===== config.mk =====
export PLATFORM = ihp-sg13g2
export DESIGN_NAME = mem_responder
export DESIGN_NICKNAME = d
export VERILOG_FILES = /design/src/rtl/mem_responder_pkg.sv /design/src/rtl/mem_responder_decode.sv /design/src/rtl/mem_responder.sv
export SDC_FILE = /design/constraint.sdc
export NUM_CORES = 1
export LEC_CHECK = 0
export ABC_CLOCK_PERIOD_IN_PS = 1200
export CORE_UTILIZATION = 44
export DETAILED_ROUTE_END_ITERATION = 8
export DONT_BUFFER_PORTS = 1
export PLACE_DENSITY = 0.71
export SYNTH_ARGS = -nofsm -noshare
export SYNTH_HDL_FRONTEND = slang
export SYNTH_SLANG_ARGS = --single-unit

===== constraint.sdc =====
create_clock -name clk -period 1.2 [get_ports clk]
set_input_delay 0.18 -clock clk [delete_from_list [all_inputs] [get_ports clk]]
set_output_delay 0.18 -clock clk [all_outputs]
set_load 0.005 [all_outputs]

===== src/rtl/mem_responder_pkg.sv =====
// Shared definitions for the mem_responder block: default geometry and FSM states.
package mem_responder_pkg;

    localparam int unsigned MR_DEPTH = 8;
    localparam int unsigned MR_WIDTH = 24;
    localparam int unsigned MR_AW    = 3;

    typedef enum logic [1:0] {
        ST_IDLE   = 2'd0,
        ST_ACCESS = 2'd1,
        ST_RESP   = 2'd2
    } mr_state_e;

endpackage


===== src/rtl/mem_responder_decode.sv =====
// Binary address to one-hot word select; all zeros when disabled.
module mem_responder_decode
    import mem_responder_pkg::*;
#(
    parameter int unsigned DEPTH = MR_DEPTH,
    parameter int unsigned AW    = MR_AW
) (
    input  logic [AW-1:0]    addr_i,
    input  logic             en_i,
    output logic [DEPTH-1:0] onehot_o
);

    // Drive exactly one select line for the given address when enabled.
    always_comb begin
        onehot_o = '0;
        if (en_i) begin
            onehot_o[addr_i] = 1'b1;
        end else begin
            onehot_o = '0;
        end
    end

endmodule


===== src/rtl/mem_responder.sv =====
// Single-outstanding request/response memory responder with an auto-increment
// pointer. Each transaction walks IDLE -> ACCESS -> RESP; per-word valid bits
// flag reads of words that were never written since reset.
module mem_responder
    import mem_responder_pkg::*;
#(
    parameter int unsigned DEPTH = MR_DEPTH,
    parameter int unsigned WIDTH = MR_WIDTH,
    parameter int unsigned AW    = MR_AW
) (
    input  logic             clk,
    input  logic             rst,
    input  logic             req_valid,
    output logic             req_ready,
    input  logic             req_write,
    input  logic             req_incr,
    input  logic [AW-1:0]    req_addr,
    input  logic [WIDTH-1:0] req_wdata,
    output logic             rsp_valid,
    input  logic             rsp_ready,
    output logic [WIDTH-1:0] rsp_rdata,
    output logic             rsp_err,
    output logic [DEPTH-1:0] word_line,
    output logic [AW-1:0]    mem_pointer
);

    mr_state_e        state_q,     state_d;
    logic [AW-1:0]    addr_q,      addr_d;
    logic             write_q,     write_d;
    logic [WIDTH-1:0] wdata_q,     wdata_d;
    logic [AW-1:0]    ptr_q,       ptr_d;
    logic [DEPTH-1:0] valid_q,     valid_d;
    logic             rsp_valid_q, rsp_valid_d;
    logic [WIDTH-1:0] rsp_rdata_q, rsp_rdata_d;
    logic             rsp_err_q,   rsp_err_d;
    logic [DEPTH-1:0] word_line_q, word_line_d;
    logic             req_ready_q, req_ready_d;

    logic [WIDTH-1:0] mem_q [DEPTH];
    logic             mem_we_s;
    logic             accept_s;
    logic [AW-1:0]    res_addr_s;
    logic [DEPTH-1:0] dec_s;

    // An incrementing request targets the pointer, otherwise the explicit address.
    assign res_addr_s = req_incr ? ptr_q : req_addr;
    assign accept_s   = (state_q == ST_IDLE) && req_valid;

    // The select is computed at accept time and registered, so it is high
    // exactly during the ACCESS cycle.
    mem_responder_decode #(
        .DEPTH (DEPTH),
        .AW    (AW)
    ) u_decode (
        .addr_i   (res_addr_s),
        .en_i     (accept_s),
        .onehot_o (dec_s)
    );

    // Next-state and next-output logic for the transaction FSM.
    always_comb begin
        state_d     = state_q;
        addr_d      = addr_q;
        write_d     = write_q;
        wdata_d     = wdata_q;
        ptr_d       = ptr_q;
        valid_d     = valid_q;
        rsp_valid_d = rsp_valid_q;
        rsp_rdata_d = rsp_rdata_q;
        rsp_err_d   = rsp_err_q;
        word_line_d = '0;
        req_ready_d = req_ready_q;
        mem_we_s    = 1'b0;

        case (state_q)
            ST_IDLE: begin
                if (req_valid) begin
                    state_d     = ST_ACCESS;
                    addr_d      = res_addr_s;
                    write_d     = req_write;
                    wdata_d     = req_wdata;
                    word_line_d = dec_s;
                    req_ready_d = 1'b0;
                    if (req_incr) begin
                        ptr_d = ptr_q + AW'(1);
                    end else begin
                        ptr_d = ptr_q;
                    end
                end else begin
                    req_ready_d = 1'b1;
                end
            end

            ST_ACCESS: begin
                state_d     = ST_RESP;
                rsp_valid_d = 1'b1;
                req_ready_d = 1'b0;
                if (write_q) begin
                    mem_we_s         = 1'b1;
                    valid_d[addr_q]  = 1'b1;
                    rsp_rdata_d      = '0;
                    rsp_err_d        = 1'b0;
                end else if (valid_q[addr_q]) begin
                    rsp_rdata_d = mem_q[addr_q];
                    rsp_err_d   = 1'b0;
                end else begin
                    rsp_rdata_d = '0;
                    rsp_err_d   = 1'b1;
                end
            end

            ST_RESP: begin
                if (rsp_ready) begin
                    state_d     = ST_IDLE;
                    rsp_valid_d = 1'b0;
                    rsp_rdata_d = '0;
                    rsp_err_d   = 1'b0;
                    req_ready_d = 1'b1;
                end else begin
                    state_d     = ST_RESP;
                    req_ready_d = 1'b0;
                end
            end

            default: begin
                state_d     = ST_IDLE;
                rsp_valid_d = 1'b0;
                rsp_rdata_d = '0;
                rsp_err_d   = 1'b0;
                req_ready_d = 1'b1;
            end
        endcase
    end

    // State and output registers; reset aborts any transaction in flight.
    always_ff @(posedge clk) begin
        if (rst) begin
            state_q     <= ST_IDLE;
            addr_q      <= '0;
            write_q     <= 1'b0;
            wdata_q     <= '0;
            ptr_q       <= '0;
            valid_q     <= '0;
            rsp_valid_q <= 1'b0;
            rsp_rdata_q <= '0;
            rsp_err_q   <= 1'b0;
            word_line_q <= '0;
            req_ready_q <= 1'b1;
        end else begin
            state_q     <= state_d;
            addr_q      <= addr_d;
            write_q     <= write_d;
            wdata_q     <= wdata_d;
            ptr_q       <= ptr_d;
            valid_q     <= valid_d;
            rsp_valid_q <= rsp_valid_d;
            rsp_rdata_q <= rsp_rdata_d;
            rsp_err_q   <= rsp_err_d;
            word_line_q <= word_line_d;
            req_ready_q <= req_ready_d;
        end
    end

    // Data array is not cleared by reset; the valid bits decide what is readable.
    always_ff @(posedge clk) begin
        if (!rst && mem_we_s) begin
            mem_q[addr_q] <= wdata_q;
        end
    end

    assign req_ready   = req_ready_q;
    assign rsp_valid   = rsp_valid_q;
    assign rsp_rdata   = rsp_rdata_q;
    assign rsp_err     = rsp_err_q;
    assign word_line   = word_line_q;
    assign mem_pointer = ptr_q;

endmodule


* Word-level counts from Yosys, hierarchy flattened *
Memories as Yosys holds them, arrays and structs flattened. A register that Yosys moved wholly into a read port is not among the register bits.
Index checks and enable logic that the tools add are counted.

word-level totals
  bits in registers = 76
  latch bits = 0
  memory bits (writable) = 192
  ROM bits = 0
  bits of input ports = 33
  output and inout port bits = 38
  word-level logic and storage cells = 64
  memories kept = 1

cells by class
  $add $sub $neg = 1
  multiply operators = 0
  divide/modulo/power cells = 0
  $lt $le $gt $ge = 4
  eq/ne operators = 4
  shift operators = 0
  multiplexer cells = 28
  bitwise logic cells = 4
  reductions and logical operators = 11

memory list
  memory  words  width  rd ports  clocked after Yosys merged registers in  write ports  line                 text
  mem_q   8      24     1         1                                        1            mem_responder.sv:39  logic [WIDTH-1:0] mem_q [DEPTH];

operators by type and width
  operator                                                                             number
  24-bit two-way mux                                                                   3
  24-bit case mux with 3 select lines                                                  1
  1-bit two-way mux                                                                    12
  3-bit two-way mux                                                                    3
  1-bit case mux with 3 select lines                                                   3
  3-bit by 4-bit < comparator with 1-bit output, second input constant                 2
  8-bit bitwise OR                                                                     1
  1-bit demux with 3-bit select                                                        2
  3-bit by 1-bit greater-or-equal comparator with 1-bit output, second input constant  2
  2-bit case mux with 3 select lines                                                   1
  2-bit AND reduction                                                                  3
  1-bit logical AND                                                                    4
  2-bit two-way mux                                                                    2
  2-bit inequality test, second input constant                                         2
  4-bit OR reduction                                                                   1
  3-bit by 1-bit adder with 3-bit output, second input constant                        1
  1-bit binary-select mux with 3-bit select                                            1
  1-bit NOT                                                                            3
  3-bit AND reduction                                                                  1
  2-bit by 1-bit equality test with 1-bit output, second input constant                1
  2-bit equality test, second input constant                                           1
  2-bit logical NOT                                                                    1
  1-bit logical NOT                                                                    1

* Logic depth before layout (Yosys ltp) *
Gate-level depths: netlist of the first run.

  word-level depth = 5
  gate-level depth with buffers = 7
  mapped depth without buffers = 4

* Hierarchy *
Synthesis of the first run repeated with hierarchy kept, for this count alone.

second synthesis, totals
  cell total of the unflattened synthesis = 878
  area, all modules = 22,320.7 um2

modules (own cells, without submodules)
  module                times used  cells an instance  area each (um2)  seq. area each (um2)
  mem_responder         1           865                22,200.9         13,276.0
  mem_responder_decode  1           13                 119.8            0.0

* Worst setup path after synthesis of the first run *
OpenSTA, ideal clock, no wires.

  path type = register to register
  start = register state_q[1]
  end = memory mem_q[0][10] (netlist name)
  setup time = 122 ps
  arrival = 940 ps
  required time = 1,078 ps
  slack = 137 ps
  cell stages (with the launch flop) = 8
  buffers on the path = 3
  clock period less this slack = 1,063 ps
  path through = dfrbpq_1 -> buf_8 -> nand2b_2 -> nor3_2 -> and2_1 -> buf_8 -> buf_8 -> mux2_1

between the ends
  word-level cells in the longest chain between the ends = 5

RTL lines
  item                                            line                  text
  start: declaration                              mem_responder.sv:27   mr_state_e state_q, state_d;
  start signal: assignment                        mem_responder.sv:150  state_q <= state_d;
  2-bit by 1-bit equality test with 1-bit output  mem_responder.sv:75   case (state_q)
  1-bit two-way mux                               mem_responder.sv:75
  1-bit logical AND                               mem_responder.sv:166  if (!rst && mem_we_s) begin
  1-bit two-way mux                               mem_responder.sv:166
  1-bit two-way mux (not written as such)         mem_responder.sv:167  mem_q[addr_q] <= wdata_q;
  end: declaration                                mem_responder.sv:39

Every way passes these cells.

* Worst setup path after layout of the first run *
  start = register addr_q[2]
  end = memory mem_q[4][22] (netlist name)

RTL lines
  item                      line                  text
  start: declaration        mem_responder.sv:28   logic [AW-1:0] addr_q, addr_d;
  start signal: assignment  mem_responder.sv:151  addr_q <= addr_d;

Straight into the memory's write port.

==> summary.txt, run 1 <==
Timing
  • Hold Vio Cnt, Final: 0
  • Skew final: 3.94 ps
  • Fmax: around 900 MHz
  • Hold WS: ~14 ps
  • Tightest Pin Transition: about 340 ps
  • RSZ-0062 raised after global routing: no
  • Period utilization: 93.9%
  • # setup viols final: 0
  • Slew Limit Fails: 0
  • Max-fanout violation count: 1
  • Final worst slack: 72.8 ps
  • Tmin final: about 1100 ps
  • Slew headroom: 86.4%

Power and ir drop
  • P_int: around 18 mW
  • Switching Share: between 10 and 15%
  • Combinational fraction of design power: 5.0%
  • LEAKAGE: approximately 1600 nW
  • Sequential Power Share: ~58%
  • Clk pwr share: a little under two fifths
  • Maximum VDD drop: ~28000 uV
  • PwrDens: ~800 mW/mm^2
  • P_sw: 3.24 mW

Drt
  • Metal2 wire length: between 15 and 20 mm
  • DRT Pass-1 Iters: 4
  • Wire length on Metal3: 17.1 mm
  • Routed length per instance: a little under 30 um
  • Initial drt markers: roughly 220
  • DRC viols: 0
  • Post-Route WL: 36.6 mm
  • Routed Antenna Nets: 0
  • WL Metal4: ~180 um
  • Vias per cell: ~5.5
  • Vias after detailed routing: ~7.0k

Global routing
  • Total gr overflow: 0
  • First-pass GRT wire length: ~56 mm
  • Initial antenna violation count: 0
  • Vias in the first global route: between 7k and 8k
  • Gr usage total: about 7.1%
  • Largest net degree at the start of global routing: 50

Yosys
  • Post-synthesis sequential area ratio: 59.4%
  • Synthesized area: between 0.02 and 0.025 mm^2
  • Warnings, synthesis: 1
  • Syn_area_per_cell: 25.3 um^2
  • Simple-gate share of the synthesized area: roughly 6.3%
  • Number of cells produced by synthesis: 884
  • Mux cell area share after synthesis: approximately 24%
  • Largest family of logic cells by synthesized area: multiplexers
  • Number of synthesized register bits: around 270
  • Yosys cell types: 30
  • Post-synthesis compound-gate area fraction: between 3 and 4%
  • Xor/xnor cell area share of the yosys netlist: less than 1%

Floorplan
  • IO Pins: between 70 and 80
  • Cell Rows: 59
  • Chip Width: 260 um
  • CORE AREA: ~0.050 mm^2
  • Tap cell count: 0
  • Die H: 260 um
  • Die area: a little under 0.07 mm^2
  • Initial Utilization: between 40% and 50%

Placed design
  • Setup Slack @ Placement: -50.6 ps
  • DP Area: 0.0245 mm^2
  • IO buf count: 0
  • Gp weighted congestion: around 0.50
  • Dpl hpwl: roughly 27 mm

Setup path
  • Setup crit start kind: flip-flop
  • CP Class: flip-flop to flip-flop
  • CP arrival: ~1300 ps
  • Critical Path Sink Type: flip-flop
  • CP max FO: 7
  • CP required: 1390 ps

Run
  • Max-cap violations: 0

CTS
  • CTS tree: done
  • CTS sink cnt: 271
  • Worst skew pair latency: between 300 and 400 ps
  • # H-tree levels: 3
  • Clock buffer depth: 3
  • Clk slew on worst S/H paths: approximately 20 ps
  • CTS buffer count: 43
  • Clk root buf: buf_8

Final layout
  • Antenna cells: 0
  • Final net count: 1288
  • Fill cells: around 2.5k
  • Final core utilization: between 50 and 60%
  • Fraction of layout cells with a size suffix above 1: 10.3%
  • Most frequent cells in the layout: tiehi, dfrbpq_1, mux2_1
  • Design area: around 0.027 mm^2
  • Most common cell after layout, fill and taps aside: tiehi
  • Area growth from synthesis to layout: 21.5%

Run status
  • Status: complete, but fails checks
  • Failing checks: fanout limit

Hold path
  • Worst min-delay path category: primary input to flip-flop
-- stage by stage --
step / TNS (ps) / std cells / power [mW]
after detailed placement: -1170 / 1177 / 13.6
after global routing: 0 / 1260 / 22.2
after CTS: 0 / 1231 / 21.7
final: 0 / 1260 / 21.7
after floorplan: 0 / 1154 / 13.4
after global placement: -277 / 1177 / 13.6
-- area by class of cell --
cell class / instances / area [um^2] / share of cell area, %
Inverter: 8 / 43.5 / 0.160
Tie cell: 271 / 1970 / 7.25
Clock inverter: 1 / 5.44 / 0.0201
Timing Repair Buffer: 148 / 2120 / 7.80
Multi-Input combinational cell: 512 / 7710 / 28.4
Sequential cell: 271 / 13300 / 48.9
Clock buffer: 49 / 2030 / 7.47
-- Yosys cell counts (all sizes together) --
cell    number  area, um^2
dfrbpq     271       13300
mux2       196        3560
buf         92        1310
nand2       83         606
a21oi       54         490
mux4        48        1830
nor2b       34         308
o21ai       33         299
nor2        20         149
nand2b      12         114
and2        10        90.7
inv          8        43.5
nor3         7        78.0
a22oi        5        54.2
a21o         2        25.4
nand3        2        18.1
nand3b       2        25.4
and4         1        14.5
or3          1        12.7
tiehi        1        7.26
xnor2        1        14.5
xor2         1        14.5
-- logic make-up (layout without fill, tap and decap cells) --
kind of cell / after synthesis / after routing
compound gates: 94 / 94
xor+xnor: 2 / 2
buf+inv: 100 / 206
flops: 271 / 271
mux: 244 / 244
other cells: 1 / 271
simple gates: 172 / 172
-- critical path, cell delays in order, from the launching register on --
cell and delay, ps:
dfrbpq_1 250, inv_1 60, nor3_2 170, nand2_1 110, buf_4 120, buf_2 140
mux2_1 160
-- final timing paths --
kind | startpoint | end | slack [ps] | cells past startpoint
max | addr_q[2] | mem_q[4][22] | 70 | 6
min | rst | valid_q[0] | 10 | 2
max reg2reg | addr_q[2] | mem_q[4][22] | 70 | 6
min reg2reg | wdata_q[5] | wdata_q[5] | 290 | 2
-- layer usage --
layer	vias up	share of wire, %	global-route usage, %
Metal1	3838	-	-
Metal2	3117	53	16.7
Metal3	36	47	12.1
Metal4	0	0.49	0
Metal5	-	0	0
-- flip-flops by register name, summed over array words and instances (netlist names), named ones only --
name and count:
word_line 8, wdata_q 24, rsp_rdata 24, mem_q 192, mem_pointer 3, write_q 1
rsp_err 1, addr_q 3, valid_q 8, rsp_valid 1, req_ready 1, state_q 2
-- power by group through the flow --
stage	logic, mW	registers [mW]	clock network (mW)
5_1_grt	1.19	12.6	8.48
6_report	1.09	12.5	8.05
2_1_floorplan	0.807	12.6	0
4_1_cts	1.01	12.5	8.15
3_5_place_dp	0.999	12.6	0
3_3_place_gp	0.992	12.6	0
-- what timing repair did --
action	CTS	global route
setup buffers	0	2
pin swaps	0	2
endpoints found under the hold margin	43	39
gates resized for setup	1	10
setup endpoints to repair	22	55
hold buffers	4	27
cloned	0	0
No activity file was read; power rests on OpenSTA's default activity.
==> inputs of run 2 (changes only) <==
--- a/config.mk
+++ b/config.mk
@@ -5,7 +5,8 @@
 export SDC_FILE = /design/constraint.sdc
 export NUM_CORES = 1
 export LEC_CHECK = 0
-export ABC_CLOCK_PERIOD_IN_PS = 1200
+export ABC_AREA = 0
+export ABC_CLOCK_PERIOD_IN_PS = 1450
 export CORE_UTILIZATION = 44
 export DETAILED_ROUTE_END_ITERATION = 8
 export DONT_BUFFER_PORTS = 1
==> constraint.sdc (replaced) <==
create_clock -name clk -period 1.45 [get_ports clk]
set_input_delay 0.2175 -clock clk [delete_from_list [all_inputs] [get_ports clk]]
set_output_delay 0.2175 -clock clk [all_outputs]
set_load 0.005 [all_outputs]
==> run 2 against run 1 <==
The flow now finishes without violations; worst setup slack better by 25 ps; flip-flop and latch count stayed put; power shrank 17%; first-iteration DRC count shrank 17%; critical path type unchanged; critical endpoint is now rsp_rdata[15].
==> summary.txt, run 2 (synthesis gave the netlist of run 1 again) <==
Run status
  • Status: complete, no violations

Final layout
  • Final core utilization: a little over half
  • FF/Latch Area: ~0.013 mm^2
  • Multi-input gate area in the final layout: 0.00770 mm^2
  • Area growth from synthesis to layout: 18.8%
  • Largest Register: mem_q
  • Fraction of layout cells with a size suffix above 1: slightly below 8%
  • Max reg flops: around 190
  • Final net count: between 1k and 1.5k
  • Fill cells: about 2.6k
  • Most frequent cells in the layout: dfrbpq_1, tiehi, mux2_1
  • Antenna cells: 0

Timing
  • Tmin final: 1350 ps
  • Period utilization: between 90% and 100%
  • Hold Vio Cnt, Final: 0
  • Setup TNS: 0 ps
  • RSZ-0062 raised after global routing: no
  • Skew final: about 7.3 ps
  • Tightest Pin Transition: 317 ps
  • Slew headroom: 87.4%
  • Max-fanout violation count: 0
  • Fmax: approximately 740 MHz
  • # setup viols final: 0
  • Slew Limit Fails: 0
  • Final worst slack: between 90 and 100 ps
  • Hold WS: approximately 24 ps

Placed design
  • Setup Slack @ Placement: 145 ps
  • Dpl hpwl: around 27 mm
  • IO buf count: 0
  • Gp weighted congestion: around 0.5

Global routing
  • Largest net degree at the start of global routing: 32
  • Total gr overflow: 0
  • Initial antenna violation count: 0
  • First-pass GRT wire length: between 50 and 60 mm
  • Gr usage total: 7.26%
  • Vias in the first global route: 7672

Floorplan
  • CORE AREA: 0.0501 mm^2
  • Tap cell count: 0
  • Die area: 0.0678 mm^2
  • Die H: around 260 um
  • IO Pins: just over 70
  • Chip Width: between 200 and 300 um
  • Cell Rows: a little under 60
  • Initial Utilization: roughly 45%

Drt
  • Top Layer Used: Metal5
  • Vias per cell: 5.55
  • Metal2 wire length: about 19 mm
  • DRC viols: 0
  • Vias after detailed routing: between 6k and 7k
  • Initial drt markers: around 190
  • Routed Antenna Nets: 0
  • Wire length on Metal3: around 18 mm
  • Routed length per instance: about 30 um
  • DRT Pass-1 Iters: 4
  • WL Metal4: a little under 500 um
  • Post-Route WL: roughly 38 mm

Setup path
  • CP arrival: approximately 1500 ps
  • CP Class: flip-flop to flip-flop
  • Reg2reg setup slack: ~98 ps
  • Setup crit start kind: flip-flop
  • Critical Path Sink Type: flip-flop
  • CP max FO: 8
  • CP required: ~1600 ps

CTS
  • Clock buffer depth: 3
  • Post-CTS Setup Bufs: 0
  • # H-tree levels: 3
  • CTS buffer count: 43
  • Clk root buf: buf_8
  • CTS tree: done
  • Post-CTS Hold Buffers: 15
  • CTS sink cnt: ~270
  • PostCTS Resize Cnt: 0
  • Worst skew pair latency: about 300 ps
  • Clk slew on worst S/H paths: 30 ps

Run
  • Max-cap violations: 0

Power and ir drop
  • PwrDens: slightly below 700 mW/mm^2
  • LEAKAGE: between 1500 and 2000 nW
  • Maximum VDD drop: roughly 36000 uV

Hold path
  • Worst min-delay path category: primary input to flip-flop
-- run 2: cell types whose count changed in the layout (fill, tap and decap cells not counted), moves of 2 or more --
cell and delta:
and2_1 +2, and2_2 -2, buf_1 +15, buf_16 -2, buf_2 -3, buf_4 -4, buf_8 -18, dlygate4sd3_1 -7
-- run 2: path summary, 6_finish.rpt --
path	start	endpoint	cells after the start
min reg2reg	rsp_rdata[23]	rsp_rdata[23]	2
max	addr_q[2]	rsp_rdata[15]	5
max reg2reg	addr_q[2]	rsp_rdata[15]	5
min	req_wdata[7]	wdata_q[7]	2
-- run 2: per-layer routing --
metal / vias up / track usage [%]
Metal5: - / 0
Metal4: 2 / 0
Metal3: 46 / 12.4
Metal2: 3039 / 17.1
Metal1: 3801 / -
-- run 2: critical path: stages (launching register included) --
cell and delay, ps:
dfrbpq_1 280, mux2_1 200, a22oi_1 120, a21o_1 270, buf_2 230, o21ai_1 110
-- run 2: final cells by class --
cell class	count	area share, %
Sequential cell	271	50.0
Tie cell	271	7.41
Timing Repair Buffer	129	5.70
Inverter	8	0.164
Clock inverter	1	0.0205
Multi-Input combinational cell	512	29.0
Clock buffer	49	7.64
-- run 2: metrics by stage --
stage	total power [mW]	area, um^2	std cells
2_1_floorplan	11.1	24300	1154
3_3_place_gp	11.3	24100	1163
3_5_place_dp	11.3	24100	1163
4_1_cts	18.0	26400	1228
5_1_grt	18.3	26500	1241
6_report	17.9	26500	1241
-- run 2: report_power, final --
| group | switching [mW] | internal [mW] |
|---|---|---|
| Clock | 2.23 | 4.45 |
| Combinational | 0.413 | 0.462 |
| Sequential | 0.0646 | 10.3 |
| Total | 2.71 | 15.2 |
==> inputs of run 3 (changes only) <==
--- a/config.mk
+++ b/config.mk
@@ -7,10 +7,10 @@
 export LEC_CHECK = 0
 export ABC_AREA = 0
 export ABC_CLOCK_PERIOD_IN_PS = 1450
-export CORE_UTILIZATION = 44
+export CORE_UTILIZATION = 66
 export DETAILED_ROUTE_END_ITERATION = 8
 export DONT_BUFFER_PORTS = 1
-export PLACE_DENSITY = 0.71
+export PLACE_DENSITY = 0.95
 export SYNTH_ARGS = -nofsm -noshare
 export SYNTH_HDL_FRONTEND = slang
 export SYNTH_SLANG_ARGS = --single-unit
==> run 3 against run 2 <==
Maximum frequency shrank 4.3%; the run now ends with hold timing unresolved; worst hold slack lost 44 ps; cell count shrank 1.9%; register-to-register slack lost 60 ps.
==> summary.txt, run 3 (synthesis gave the netlist of run 1 again) <==
Global routing
  • First-pass GRT wire length: 63.6 mm
  • Total gr overflow: 0
  • Gr usage total: ~12%
  • Initial antenna violation count: 0
  • Largest net degree at the start of global routing: between 40 and 50
  • Vias in the first global route: slightly above 8k

Setup path
  • CP Class: flip-flop to flip-flop
  • CP Cell Sequence: nand2b_2, nor3_2, and2_1, buf_2, mux2_1
  • Max incr delay on CP: about 240 ps
  • Setup crit start kind: flip-flop
  • Worst R2R Start: state_q[1]
  • CP Launch Point: state_q[1]
  • CP max-delay cell: and2_1
  • CP required: between 1500 and 2000 ps
  • CP arrival: about 1600 ps
  • Critical Path Sink Type: flip-flop
  • CP max FO: 8

Final layout
  • Post-route insts no fill: 1218
  • Final net count: 1246
  • Most frequent cells in the layout: dfrbpq_1, tiehi, mux2_1
  • Largest Register: mem_q
  • Fill cells: between 1k and 1.5k
  • Fraction of layout cells with a size suffix above 1: 7.39%
  • Max reg flops: 192
  • Area growth from synthesis to layout: 16.5%
  • Final core utilization: 78.2%
  • Multi-input gate area in the final layout: 0.00771 mm^2
  • Antenna cells: 0
  • FF/Latch Area: between 0.01 and 0.015 mm^2

Run status
  • Failing checks: hold timing
  • Status: complete, but fails checks

Timing
  • Period utilization: 97.4%
  • Hold Vio Cnt, Final: 28
  • RSZ-0062 raised after global routing: yes
  • Tmin final: 1410 ps
  • Hold WS: -19.3 ps
  • Slew headroom: 86.6%
  • Max-fanout violation count: 0
  • Fmax: 708 MHz
  • Slew Limit Fails: 0
  • Final worst slack: around 38 ps
  • Tightest Pin Transition: 335 ps
  • Skew final: 8.85 ps
  • # setup viols final: 0

Power and ir drop
  • PwrDens: ~690 mW/mm^2
  • Clk pwr share: about 37%
  • Sequential Power Share: roughly 58%
  • Pwr Total: roughly 18 mW
  • Switching Share: between 15 and 20%
  • P_int: approximately 15 mW
  • Combinational fraction of design power: under 10%
  • P_sw: ~2.8 mW
  • Maximum VDD drop: between 7000 and 8000 uV
  • LEAKAGE: between 600 and 700 nW

CTS
  • CTS buffer count: 43
  • Worst skew pair latency: approximately 310 ps
  • CTS sink cnt: about 270
  • CTS tree: done
  • Clk root buf: buf_8
  • Clk slew on worst S/H paths: ~30 ps
  • # H-tree levels: 3
  • Clock buffer depth: 3

Placed design
  • IO buf count: 0
  • Gp weighted congestion: roughly 0.52
  • Dpl hpwl: 27.6 mm
  • Placed instance count: between 1k and 1.5k
  • Setup Slack @ Placement: between 90 and 100 ps

Floorplan
  • CORE AREA: 0.0333 mm^2
  • Cell Rows: 48
  • IO Pins: 71
  • Tap cell count: 0
  • Die H: roughly 220 um
  • Die area: 0.0480 mm^2
  • Initial Utilization: 67.2%
  • Chip Width: around 220 um

Drt
  • Routed length per instance: between 30 and 40 um
  • Routed Antenna Nets: 0
  • Post-Route WL: between 40 and 50 mm
  • Vias after detailed routing: between 7k and 8k
  • DRC viols: 0
  • Vias per cell: 6.45
  • DRT Pass-1 Iters: 4
  • Initial drt markers: ~460

Hold path
  • Hold Crit Start: rst
  • Worst min-delay path category: primary input to flip-flop

Run
  • Max-cap violations: 0
-- run 3: cell types whose count changed in the layout (fill, tap and decap cells not counted) --
cell	previous run	this run
and2_1	10	8
and2_2	0	2
buf_1	62	67
buf_2	18	22
buf_4	10	5
buf_8	25	15
dlygate4sd3_1	23	6
nand2_1	82	81
nand2_2	1	2
-- run 3: power by group through the flow --
stage                     Combinational (mW)  Clock (mW)  Sequential (mW)
final                                  0.831        6.71             10.4
after global routing                   0.887        6.96             10.4
after CTS                              0.789        6.72             10.4
after detailed placement               0.759           0             10.5
after global placement                 0.738           0             10.5
after floorplan                        0.668           0             10.4
-- run 3: stage by stage --
step	hold slack [ps]	instance area, um^2	setup TNS (ps)
5_1_grt	2.60	26000	-61.0
4_1_cts	0.00588	26000	0
6_report	-19.3	26000	0
3_3_place_gp	279	23900	0
2_1_floorplan	270	24300	0
3_5_place_dp	287	23900	0
-- run 3: per-layer routing --
layer	track usage, %	routed length [um]
Metal4	0.367	2000
Metal2	30.9	23100
Metal5	0	15
Metal3	16.8	17500
-- run 3: layout make-up --
type,count,share of cell area [%]
Tie cell,271,7.56
Clock buffer,49,7.79
Inverter,8,0.167
Sequential cell,271,51.0
Clock inverter,1,0.0209
Timing Repair Buffer,106,3.83
Multi-Input combinational cell,512,29.6
-- run 3: worst paths after layout --
check,to,slack (ps),depth (start not counted)
setup / recovery,mem_q[1][22],40,5
hold / removal,wdata_q[11],-20,1
setup reg to reg,mem_q[1][22],40,5
hold reg to reg,wdata_q[9],290,2
-- run 3: worst max-delay path, delay by kind of cell, from the launching register on --
kind / cells / cell delay (ps)
buf+inv: 1 / 230
simple gates: 3 / 620
mux: 1 / 220
flops: 1 / 220
-- run 3: timing repair --
item                       in CTS  in global routing
hold endpoints to repair        6                  1
hold buffers                    5                  1
setup endpoints to repair       0                 21
resized for setup               0                  5
setup buffers                   0                  3
